### config.mk
export PLATFORM = asap7
export DESIGN_NAME = i2s_frame_gen
export DESIGN_NICKNAME = d
export VERILOG_FILES = /design/src/rtl/i2s_frame_gen_pkg.sv /design/src/rtl/i2s_frame_gen_sample_fifo2.sv /design/src/rtl/i2s_frame_gen.sv
export SDC_FILE = /design/constraint.sdc
export NUM_CORES = 1
export LEC_CHECK = 0
export BUFFER_PORTS_ARGS = -buffer_cell BUFx3_ASAP7_75t_R
export CAP_MARGIN = 20
export CORE_MARGIN = 0.75
export CORE_UTILIZATION = 45
export CORNER = BC
export CTS_CLUSTER_DIAMETER = 40
export DETAILED_ROUTE_END_ITERATION = 10
export PLACE_DENSITY = 0.66
export RECOVER_POWER = 100
export SLEW_MARGIN = 20
export SYNTH_ARGS = -nofsm -noshare
export SYNTH_HDL_FRONTEND = slang
export SYNTH_SLANG_ARGS = --single-unit
### constraint.sdc
# times in ps, capacitances in fF
create_clock -name clk_i -period 240 [get_ports clk_i]
set_input_delay 12 -clock clk_i [delete_from_list [all_inputs] [get_ports clk_i]]
set_output_delay 12 -clock clk_i [all_outputs]
set_load 2 [all_outputs]
### src/rtl/i2s_frame_gen_pkg.sv
// Shared I2S defines: default word width and clock divide used by the
// frame generator and the serializer.
package i2s_frame_gen_pkg;

  localparam int AUDIO_DW_DEFAULT = 8;
  localparam int SCK_DIV_DEFAULT  = 4;

  // Counter width for a modulo-n counter, never narrower than one bit.
  function automatic int cnt_width(input int n);
    return (n > 1) ? $clog2(n) : 1;
  endfunction

endpackage

### src/rtl/i2s_frame_gen_sample_fifo2.sv
// Two-entry synchronous FIFO holding {left, right} sample pairs;
// simultaneous push and pop are both honoured.
module sample_fifo2 #(
  parameter int W = 16
) (
  input  logic         clk_i,
  input  logic         rst_i,
  input  logic         push_i,
  input  logic         pop_i,
  input  logic [W-1:0] wdata_i,
  output logic [W-1:0] rdata_o,
  output logic         full_o,
  output logic         empty_o
);

  logic [W-1:0] mem [2];
  logic         wr_ptr;
  logic         rd_ptr;
  logic [1:0]   count;
  logic         do_push;
  logic         do_pop;

  assign full_o  = (count == 2'd2);
  assign empty_o = (count == 2'd0);
  assign do_push = push_i && !full_o;
  assign do_pop  = pop_i && !empty_o;
  assign rdata_o = mem[rd_ptr];

  always_ff @(posedge clk_i) begin
    if (rst_i) begin
      wr_ptr <= 1'b0;
      rd_ptr <= 1'b0;
      count  <= 2'd0;
    end else begin
      if (do_push) wr_ptr <= ~wr_ptr;
      if (do_pop)  rd_ptr <= ~rd_ptr;
      case ({do_push, do_pop})
        2'b10:   count <= count + 2'd1;
        2'b01:   count <= count - 2'd1;
        default: count <= count;
      endcase
    end
  end

  // NOTE: storage is deliberately left out of reset; the count guarantees
  // no entry is read before it has been written.
  always_ff @(posedge clk_i) begin
    if (do_push) mem[wr_ptr] <= wdata_i;
  end

endmodule

### src/rtl/i2s_frame_gen.sv
// I2S master bit-clock / word-select generator with a 2-deep stereo sample
// buffer; the data pair is latched once per frame on the ws 1->0 edge.
module i2s_frame_gen
  import i2s_frame_gen_pkg::*;
#(
  parameter int AUDIO_DW = AUDIO_DW_DEFAULT,
  parameter int SCK_DIV  = SCK_DIV_DEFAULT
) (
  input  logic                clk_i,
  input  logic                rst_i,
  input  logic                en_i,
  input  logic                sample_valid_i,
  input  logic [AUDIO_DW-1:0] l_sample_i,
  input  logic [AUDIO_DW-1:0] r_sample_i,
  output logic                sample_ready_o,
  output logic                sck_o,
  output logic                ws_o,
  output logic [AUDIO_DW-1:0] l_data_o,
  output logic [AUDIO_DW-1:0] r_data_o,
  output logic                frame_o,
  output logic                underrun_o
);

  localparam int DIV_W = cnt_width(SCK_DIV);
  localparam int BIT_W = cnt_width(AUDIO_DW);
  localparam logic [DIV_W-1:0] DIV_LAST = DIV_W'(SCK_DIV - 1);
  localparam logic [BIT_W-1:0] BIT_LAST = BIT_W'(AUDIO_DW - 1);

  logic [DIV_W-1:0]      div_cnt;
  logic [BIT_W-1:0]      bit_cnt;
  logic                  div_wrap;
  logic                  sck_fall;
  logic                  bit_wrap;
  logic                  frame_start;
  logic                  fifo_full;
  logic                  fifo_empty;
  logic                  fifo_push;
  logic                  fifo_pop;
  logic [2*AUDIO_DW-1:0] fifo_head;

  // Each event is a refinement of the previous one, so ws can only move
  // on the same clk edge as a falling sck.
  assign div_wrap    = en_i && (div_cnt == DIV_LAST);
  assign sck_fall    = div_wrap && sck_o;
  assign bit_wrap    = sck_fall && (bit_cnt == BIT_LAST);
  assign frame_start = bit_wrap && ws_o;

  assign sample_ready_o = !fifo_full;
  assign fifo_push      = sample_valid_i && sample_ready_o;
  assign fifo_pop       = frame_start && !fifo_empty;

  sample_fifo2 #(
    .W (2 * AUDIO_DW)
  ) u_fifo (
    .clk_i   (clk_i),
    .rst_i   (rst_i),
    .push_i  (fifo_push),
    .pop_i   (fifo_pop),
    .wdata_i ({l_sample_i, r_sample_i}),
    .rdata_o (fifo_head),
    .full_o  (fifo_full),
    .empty_o (fifo_empty)
  );

  // NOTE: all state updates use non-blocking assignments so every branch
  // sees the pre-edge values of sck_o, ws_o and the counters.
  always_ff @(posedge clk_i) begin
    if (rst_i) begin
      div_cnt    <= '0;
      bit_cnt    <= '0;
      sck_o      <= 1'b0;
      ws_o       <= 1'b1;
      l_data_o   <= '0;
      r_data_o   <= '0;
      frame_o    <= 1'b0;
      underrun_o <= 1'b0;
    end else begin
      if (en_i) div_cnt <= div_wrap ? '0 : div_cnt + 1'b1;
      if (div_wrap) sck_o <= ~sck_o;
      if (sck_fall) bit_cnt <= bit_wrap ? '0 : bit_cnt + 1'b1;
      if (bit_wrap) ws_o <= ~ws_o;
      frame_o    <= frame_start;
      underrun_o <= frame_start && fifo_empty;
      if (frame_start) begin
        l_data_o <= fifo_empty ? '0 : fifo_head[2*AUDIO_DW-1:AUDIO_DW];
        r_data_o <= fifo_empty ? '0 : fifo_head[AUDIO_DW-1:0];
      end
    end
  end

endmodule

[After elaboration in Yosys (flattened, before gate mapping)]
Memory sizes are Yosys's and may differ from the RTL's. A register that Yosys moved wholly into a read port is not among the register bits.
Index checks and enable logic that the tools add are counted.
Word-level totals
  memory bits (writable): 32
  bits in registers: 29
  output and inout port bits: 21
  input bits: 20
  word-level logic and storage cells: 47
  memories kept: 1
Operators by class
  reductions and logical operators: 13
  equality and inequality tests: 5
  add/subtract/negate cells: 4
  bitwise logic cells: 4
  mux-type cells: 9
Memories
  u_fifo.mem: words 2, width 16, read ports 1, clocked after memory_dff 1, wr ports 1, RTL line i2s_frame_gen_sample_fifo2.sv:16  | logic [W-1:0] mem [2];
Operators by type and width (number)
  8-bit two-way mux: 2
  1-bit logical AND: 9
  2-bit equality test, second input constant: 3
  2-bit by 1-bit adder with 2-bit output, second input constant: 2
  1-bit two-way mux: 4
  1-bit inverter: 4
  2-bit one-hot mux with 2 select lines: 1
  3-bit by 1-bit adder with 3-bit output, second input constant: 1
  3-bit equality test, second input constant: 1
  3-bit two-way mux: 1
  2-bit by 1-bit equality test with 1-bit output, second input constant: 1
  1-bit logical NOT: 2
  2-bit logical NOT: 1
  2-bit two-way mux: 1
  2-bit nonzero test: 1
  2-bit by 1-bit subtractor with 2-bit output, second input constant: 1

[Logic depth before layout (Yosys ltp)]
Gate-level depths: netlist of the first run.
  depth in word-level cells: 9
  mapped depth: 7

[Hierarchy]
Synthesis of the first run repeated with hierarchy kept, for this count alone.
Unflattened totals
  cells, all modules: 336
  area total of the unflattened synthesis: 42.369 um2
Modules (own cells, without submodules)
  sample_fifo2: cells each 189, sequential area each 10.789 um2, area each 24.684 um2, times used 1
  i2s_frame_gen: cells each 147, sequential area each 7.290 um2, area each 17.686 um2, times used 1

[Worst setup path before layout of the first run]
No wires, ideal clock.
  path type: reg2reg
  from: register div_cnt[0]
  to: register l_data_o[0]
  cell stages (with the launch flop): 7
  arrival: 162.6 ps
  setup slack: 67.4 ps
  path buffers: 2
  data required time: 229.9 ps
  path through: DFFHQNx1 OR2x2 OR3x1 BUFx6f BUFx12f OR3x1 OA211x2
Between the ends
  word-level cells in the longest chain between the ends: 5
RTL lines
  start: declaration: RTL line i2s_frame_gen.sv:29  | logic [DIV_W-1:0] div_cnt;
  start signal: assignment: RTL line i2s_frame_gen.sv:78  | if (en_i) div_cnt <= div_wrap ? '0 : div_cnt + 1'b1;
  2-bit equality test: RTL line i2s_frame_gen.sv:43  | assign div_wrap = en_i && (div_cnt == DIV_LAST);
  1-bit logical AND: RTL line i2s_frame_gen.sv:43
  1-bit logical AND: RTL line i2s_frame_gen.sv:44  | assign sck_fall = div_wrap && sck_o;
  1-bit logical AND: RTL line i2s_frame_gen.sv:45  | assign bit_wrap = sck_fall && (bit_cnt == BIT_LAST);
  1-bit logical AND: RTL line i2s_frame_gen.sv:46  | assign frame_start = bit_wrap && ws_o;
  end signal: assignment: RTL line i2s_frame_gen.sv:85  | l_data_o <= fifo_empty ? '0 : fifo_head[2*AUDIO_DW-1:AUDIO_DW];
  end: declaration: RTL line i2s_frame_gen.sv:18  | output logic [AUDIO_DW-1:0] l_data_o,
No other way between the ends.
A chain may end at the register's enable or synchronous reset.

[Worst setup path in the final report of the first run]
  from: register u_fifo.count[0]
  to: memory u_fifo.mem[1][12]
Between the ends
  word-level cells in the longest chain between the ends: 6
RTL lines
  start: declaration: RTL line i2s_frame_gen_sample_fifo2.sv:19  | logic [1:0] count;
  start signal: assignment: RTL line i2s_frame_gen_sample_fifo2.sv:38  | 2'b10: count <= count + 2'd1;
  start signal: assignment: RTL line i2s_frame_gen_sample_fifo2.sv:39  | 2'b01: count <= count - 2'd1;
  start signal: assignment: RTL line i2s_frame_gen_sample_fifo2.sv:40  | default: count <= count;
  2-bit equality test (*): RTL line i2s_frame_gen_sample_fifo2.sv:23  | assign full_o = (count == 2'd2);
  1-bit logical NOT (*): RTL line i2s_frame_gen_sample_fifo2.sv:25, i2s_frame_gen.sv:48
  1-bit logical AND: RTL line i2s_frame_gen.sv:49  | assign fifo_push = sample_valid_i && sample_ready_o;
  1-bit logical AND (*): RTL line i2s_frame_gen_sample_fifo2.sv:25  | assign do_push = push_i && !full_o;
  1-bit two-way mux (*): RTL line i2s_frame_gen_sample_fifo2.sv:48  | if (do_push) mem[wr_ptr] <= wdata_i;
  1-bit two-way mux (implied by the code) (*): RTL line i2s_frame_gen_sample_fifo2.sv:48
  end: declaration: RTL line i2s_frame_gen_sample_fifo2.sv:16
Mark *: on every way between the ends. The rest lies on a longest branch, timed or not.

==> results of run 1 <==
[logic make-up (layout without fill, tap and decap cells)]
group	Yosys count	after routing	synth area share, %
AOI/OAI and AO/OA	79	79	21.1
buffers and inverters	74	163	11.4
xor gates and xnor gates	3	3	1.19
DFF	62	62	44.6
and+or+nand+nor	97	97	21.7
[state kept, by name, summed over array words and instances (netlist names), named ones only]
register,flops
bit_cnt,3
u_fifo.mem,32
sck_o,1
ws_o,1
u_fifo.count,2
underrun_o,1
r_data_o,8
frame_o,1
u_fifo.rd_ptr,1
l_data_o,8
u_fifo.wr_ptr,1
div_cnt,2
[metal layers]
layer / track usage [%] / wire, um / up-vias / share of wire (%)
M6: 0 / 0 / 0 / 0
M1: - / - / 1210 / -
M4: 2.12 / 45 / 30 / 6.5
M2: 16.8 / 307 / 1486 / 44
M7: 0 / 0 / - / 0
M5: 3.44 / 23 / 0 / 3.3
M3: 13.3 / 320 / 96 / 46
[final timing paths]
kind / endpoint / cells past startpoint
hold reg to reg: u_fifo.mem[1][3] / 2
setup / recovery: u_fifo.mem[1][12] / 5
setup reg to reg: u_fifo.mem[1][12] / 5
hold / removal: u_fifo.mem[1][13] / 4
[cell usage after synthesis (all sizes together), types with 2 or more instances]
library cell  number  share of area (%)
NOR2              34                7.3
AND5               2               0.58
AND3               9                1.9
OA21               2               0.50
AND2               7                1.7
BUF               23                5.8
NAND2             18                4.0
INV               51                5.6
DFFHQN            62                 45
OA31               3                1.6
AO21              36                7.8
OR4                4                1.0
XNOR2              3                1.2
OR3               20                4.4
OA211             35                 10
[power breakdown]
part	total (mW)	switching, mW	internal, mW
Sequential	0.512	0.0422	0.470
Clock	0.284	0.154	0.130
Combinational	0.185	0.0760	0.109
Total	0.981	0.272	0.709
[worst reg2reg max path: cells and delay by family, from the launching register on]
kind	cells	stage delay [ps]
simple gates	1	28
buf+inv	2	36
flops	1	59
compound gates	2	83
[per-stage QoR]
stage | std cells | power [mW]
2_1_floorplan | 315 | 0.669
3_3_place_gp | 404 | 0.687
3_5_place_dp | 404 | 0.689
4_1_cts | 461 | 0.979
5_1_grt | 472 | 1.01
6_report | 472 | 0.981
[what timing repair did]
action / 4_1_cts / 5_1_grt
endpoints found under the setup margin: 0 / 0
hold buffers: 41 / 11
endpoints found under the hold margin: 39 / 19
setup buffers: 0 / 0
[final cells by class]
cell class	instances	area [sq um]
inverters	51	2.25
multi-input cells	179	17.8
repair buffers	96	7.39
clock inverters	4	0.321
well taps	68	1.98
fillers	500	37.6
clock buffers	12	1.28
flip-flops and latches	62	18.1
==> metrics.md, run 1 <==
| Metric | Value |
|---|---|
| Most common cell after layout, fill and taps aside | BUFx2 |
| PwrDens | 20,000 nW/um^2 |
| Routed Antenna Nets | 0 |
| Yosys reg bits | 62 |
| Largest net degree at the start of global routing | 33 |
| Wire per inst | 1.48 um |
| Worst-path fanout max | 32 |
| Post-synthesis async set-or-reset flop share | 0% |
| Pre-antenna DRT Iters | 3 |
| H-tree levels | 3 |
| FP Rows | 34 |
| Min Hold Slack | 1.95 ps |
| GP Congestion | 0.526 |
| Worst path slowest cell | OA211x2 |
| Initial Utilization | 46.7% |
| Post-CTS sizing | 0 |
| Max stage delay on crit path | 64 ps |
| Main flop type after synthesis | DFFHQNx1 |
| Vias per cell | 5.98 |
| Fmax | 4880 MHz |
| Via count of the first global-routing pass | 2,642 |
| CP arrival | 252 ps |
| Core area | 86.8 sq um |
| Buffers and inverters on the worst path | 2 |
| RSZ-0062 raised after global routing | false |
| Final period util | 85.3% |
| Fin area | 49.1 sq um |
| CTS tree | done |
| Final clock skew | 3.51 ps |
| Dpl hpwl | 453 um |
| Worst slew margin | 63.6% |
| Die height | 11.0 um |
| Unique masters post-synth | 29 |
| Worst reg-to-reg setup slack | 35 ps |
| Worst Path Required | 287 ps |
| Syn Nets | 335 |
| Overall via count from detail_route | 2,822 |
| Slew at the pin with the worst max-slew slack | 117 ps |
| # clock sinks | 62 |
| CP Class | reg -> reg |
| Root Driver | BUFx2 |
| Reg clk slew, reported paths | 25 ps |
| # DRC | 0 |
| Clock buffer depth | 2 |
| Max Cap Violations | 0 |
| Critical path's top delay family | compound AO/OA/AOI/OAI gates |
| Synth Cell Area | 40.5 sq um |
| Hold Startpoint | l_sample_i[5] |
| CP Capture Type | flip-flop |
| Initial drt markers | 58 |
| Status | complete, no violations |
| Sequential share of the synthesized area | 44.6% |
| Grt total ovfl | 0 |
| Worst Setup Slack, final | 35.2 ps |
| First-pass GRT wire length | 1130 um |
| Final Setup Violations | 0 |
| Total GRT Usage | 7.25% |
| Io pins | 41 |
| RR Startpoint | u_fifo.count[0] |
| Fraction of layout cells with a size suffix above 1 | 41.3% |
| Final hold vios | 0 |
| Final min period | 205 ps |
| Startpoint Class | flip-flop |
| HP Class | in -> reg |
| Placement Cell Area | 44.1 sq um |
| Worst setup startpoint | u_fifo.count[0] |
| Maximum VDD drop | 0.00433 V |
| Pre-CTS worst setup slack | 47.8 ps |
| Syn Area/Cell | 0.129 sq um |
| Antenna Diode Count | 0 |
| Post-Synthesis Cells | 315 |
| Warning count from the yosys run | 1 |
| Lkg Pwr | 30.0 nW |
| Final layout net count | 419 |
| Routed WL | 697 um |
| Area grow syn2layout | 21.2% |
| Sum Neg Setup Slack | 0 ps |
| Commonest cells after routing, fill and taps aside | BUFx2, DFFHQNx1, INVx1 |
| Clock latency on the worst-skew pair | 46 ps |
| Final core occ | 56.7% |
| Max Slew Vio Count | 0 |
| Die area | 121 sq um |
| CP Cell Sequence | INVx1 -> OA211x2 -> NOR2x1 -> AO21x1 -> BUFx2 |
| Die width | 11.0 um |
| Number of CTS-inserted buffers | 9 |
| Buffers on Ports | 40 |
Power figures use the tool's default switching activity.
==> run 2, diff against run 1 <==
- CORE_UTILIZATION: 45 -> 30
- PLACE_DENSITY: 0.66 -> default
==> run 2 against run 1 <==
- power is 4.4% higher
- utilization decreased by 20 points
- largest cell class unchanged
- die area is 43% higher
- critical path type unchanged
==> metrics.md, run 2 (same netlist as run 1, synthesis figures left out) <==
| Metric | Value |
|---|---|
| Sum Neg Setup Slack | 0 ps (unchanged) |
| Worst Setup Slack, final | 35.4 ps (+0.174 ps) |
| Placement Cell Area | 44.6 sq um (+1.3%) |
| Max reg flops | 32 (unchanged) |
| Final min period | 205 ps (-0.174 ps) |
| WHS Endpoint | u_fifo.mem[0][12] |
| Worst setup startpoint | bit_cnt[2] |
| # DRC | 0 (unchanged) |
| # clock sinks | 62 (unchanged) |
| CP arrival | 243 ps (-9 ps) |
| First-pass GRT wire length | 1150 um (+1.1%) |
| Worst r2r path cells | 5 (unchanged) |
| Sw frac | 25.3% (-2.4 points) |
| Die height | 13.1 um (+19%) |
| Comb power frac | 17.0% (-1.9 points) |
| Startpoint Class | flip-flop |
| Antenna Diode Count | 0 (unchanged) |
| Reg-to-reg endpoint | l_data_o[0] |
| Worst reg-to-reg setup slack | 35 ps (about the same) |
| Final hold vios | 0 (unchanged) |
| CP Class | reg -> reg |
| Final Total Pwr | 1.02 mW (+4.4%) |
| Worst path slowest cell | DFFHQNx1 |
| CP Capture Type | flip-flop |
| Reg with most FFs | u_fifo.mem |
| Worst Path Required | 278 ps (-9 ps) |
| Fillers | 647 (+29%) |
| Initial drt markers | 30 (-48%) |
| RSZ-0062 raised after global routing | false |
| Routed WL | 706 um (+1.3%) |
| Clock buffer depth | 2 (unchanged) |
| Fmax | 4890 MHz (about the same) |
| Total GRT Usage | 5.22% (-2.0 points) |
| GP Congestion | 0.530 (+0.84%) |
| Number of CTS-inserted buffers | 9 (unchanged) |
| Worst slew margin | 59.8% (-3.7 points) |
| Commonest cells after routing, fill and taps aside | BUFx2, DFFHQNx1, INVx1 |
| M3 WL | 322 um (+0.63%) |
| Top flop regs | u_fifo.mem (32), l_data_o (8), r_data_o (8) |
| Max Slew Vio Count | 0 (unchanged) |
| Critical path's top delay family | simple AND/OR/NAND/NOR gates |
| Lkg Pwr | 29.5 nW (-1.4%) |
| HP Class | in -> reg |
| Wire per inst | 1.49 um (+0.86%) |
| Pre-antenna DRT Iters | 3 (unchanged) |
| Post-CTS setup buffer count | 0 (unchanged) |
| Largest net degree at the start of global routing | 34 (+3.0%) |
| Maximum VDD drop | 0.00490 V (+13%) |
| Status | complete, no violations |
| Clock latency on the worst-skew pair | 46 ps (about the same) |
| Dpl hpwl | 486 um (+7.2%) |
| Routed Antenna Nets | 0 (unchanged) |
| Worst-path fanout max | 18 (-44%) |
| Grt total ovfl | 0 (unchanged) |
| Internal | 0.765 mW (+8.0%) |
| CTS tree | done |
| CP Depth | 5 (unchanged) |
| Min Hold Slack | 2.36 ps (+0.415 ps) |
| Max stage delay on crit path | 57 ps (-7 ps) |
| Routed length on M4 | 43 um (-4.4%) |
| Max Cap Violations | 0 (unchanged) |
| Pre-CTS worst setup slack | 44.1 ps (-3.70 ps) |
| Final layout net count | 405 (-3.3%) |
| Hold Startpoint | l_sample_i[4] |
| Hold path depth | 4 (unchanged) |
| Area grow syn2layout | 20.4% |
| Seq pwr share | 50.2% (-2.0 points) |
| Vias per cell | 5.80 (-3.0%) |
| Fin area | 48.8 sq um (-0.71%) |
| H-tree levels | 3 (unchanged) |
| Reg clk slew, reported paths | 16 ps (-9 ps) |
| Buffers on Ports | 40 (unchanged) |
| Core area | 132 sq um (+52%) |
| Final Setup Violations | 0 (unchanged) |
| Io pins | 41 (unchanged) |
| Die area | 172 sq um (+43%) |
| Clock power frac | 32.8% (+3.9 points) |
| Via count of the first global-routing pass | 2,511 (-5.0%) |
| RR Startpoint | bit_cnt[2] |
| Buffers and inverters on the worst path | 2 (unchanged) |
| FP Rows | 42 (+24%) |
| Initial Utilization | 30.8% (-16 points) |
| Switch Pwr | 0.259 mW (-4.7%) |
| Die width | 13.1 um (+19%) |
| PwrDens | 21,000 nW/um^2 (+5.2%) |
| Fraction of layout cells with a size suffix above 1 | 39.2% (-2.1 points) |
| Root Driver | BUFx4 |
| Most common cell after layout, fill and taps aside | BUFx2 |
| Final period util | 85.3% (about the same) |
| Slew at the pin with the worst max-slew slack | 129 ps (+11.9 ps) |
| Final clock skew | 2.49 ps (-1.02 ps) |
| CP Cell Sequence | OR4x1 -> BUFx2 -> INVx1 -> AND2x2 -> OA211x2 |
| Overall via count from detail_route | 2,748 (-2.6%) |
| WL M2 | 314 um (+2.3%) |
## run 2: through the flow
step	cells	utilization [%]
3_3_place_gp	421	33.9
5_1_grt	474	37.1
2_1_floorplan	315	-
6_report	474	37.1
3_5_place_dp	421	33.9
4_1_cts	473	37.4
## run 2: per-layer routing
metal	vias up	global-route usage (%)	share of wire (%)
M1	1182	-	-
M2	1428	11.9	44
M3	104	9.44	46
M4	34	1.94	6.1
M5	0	2.42	3.7
M6	0	0	0
M7	-	0	0
## run 2: final cells by class
type | instances | area, sq um | area share (%)
Clock buffer | 15 | 1.90 | 3.88
Clock inverter | 1 | 0.0729 | 0.149
Inverter | 51 | 2.25 | 4.60
Multi-Input combinational cell | 179 | 17.8 | 36.5
Sequential cell | 62 | 18.1 | 37.0
Tap cell | 84 | 2.45 | 5.02
Timing Repair Buffer | 82 | 6.27 | 12.8
## run 2: power groups by stage
stage                     clock network, mW  logic, mW  registers, mW
after detailed placement                  0      0.162          0.527
after CTS                             0.340      0.176          0.514
final                                 0.336      0.175          0.514
after global placement                    0      0.161          0.527
after global routing                  0.352      0.184          0.517
after floorplan                           0      0.147          0.522
## run 2: worst register-to-register path, stage delays in order (launching register included)
cell,delay [ps]
DFFHQNx1,57
OR4x1,32
BUFx2,28
INVx1,20
AND2x2,32
OA211x2,28
## run 2: repair_timing
item	in CTS	in global routing
hold buffers	36	1
hold endpoints to repair	36	1
resized for setup	0	0
## run 2: worst max-delay path by stage
stage / end / slack, ps
4_1_cts: r_data_o[6] / 50
5_1_grt: l_data_o[5] / 27
3_5_place_dp: r_data_o[6] / 44
3_3_place_gp: l_data_o[4] / 47
2_1_floorplan: l_data_o[0] / 67
6_report: l_data_o[0] / 35
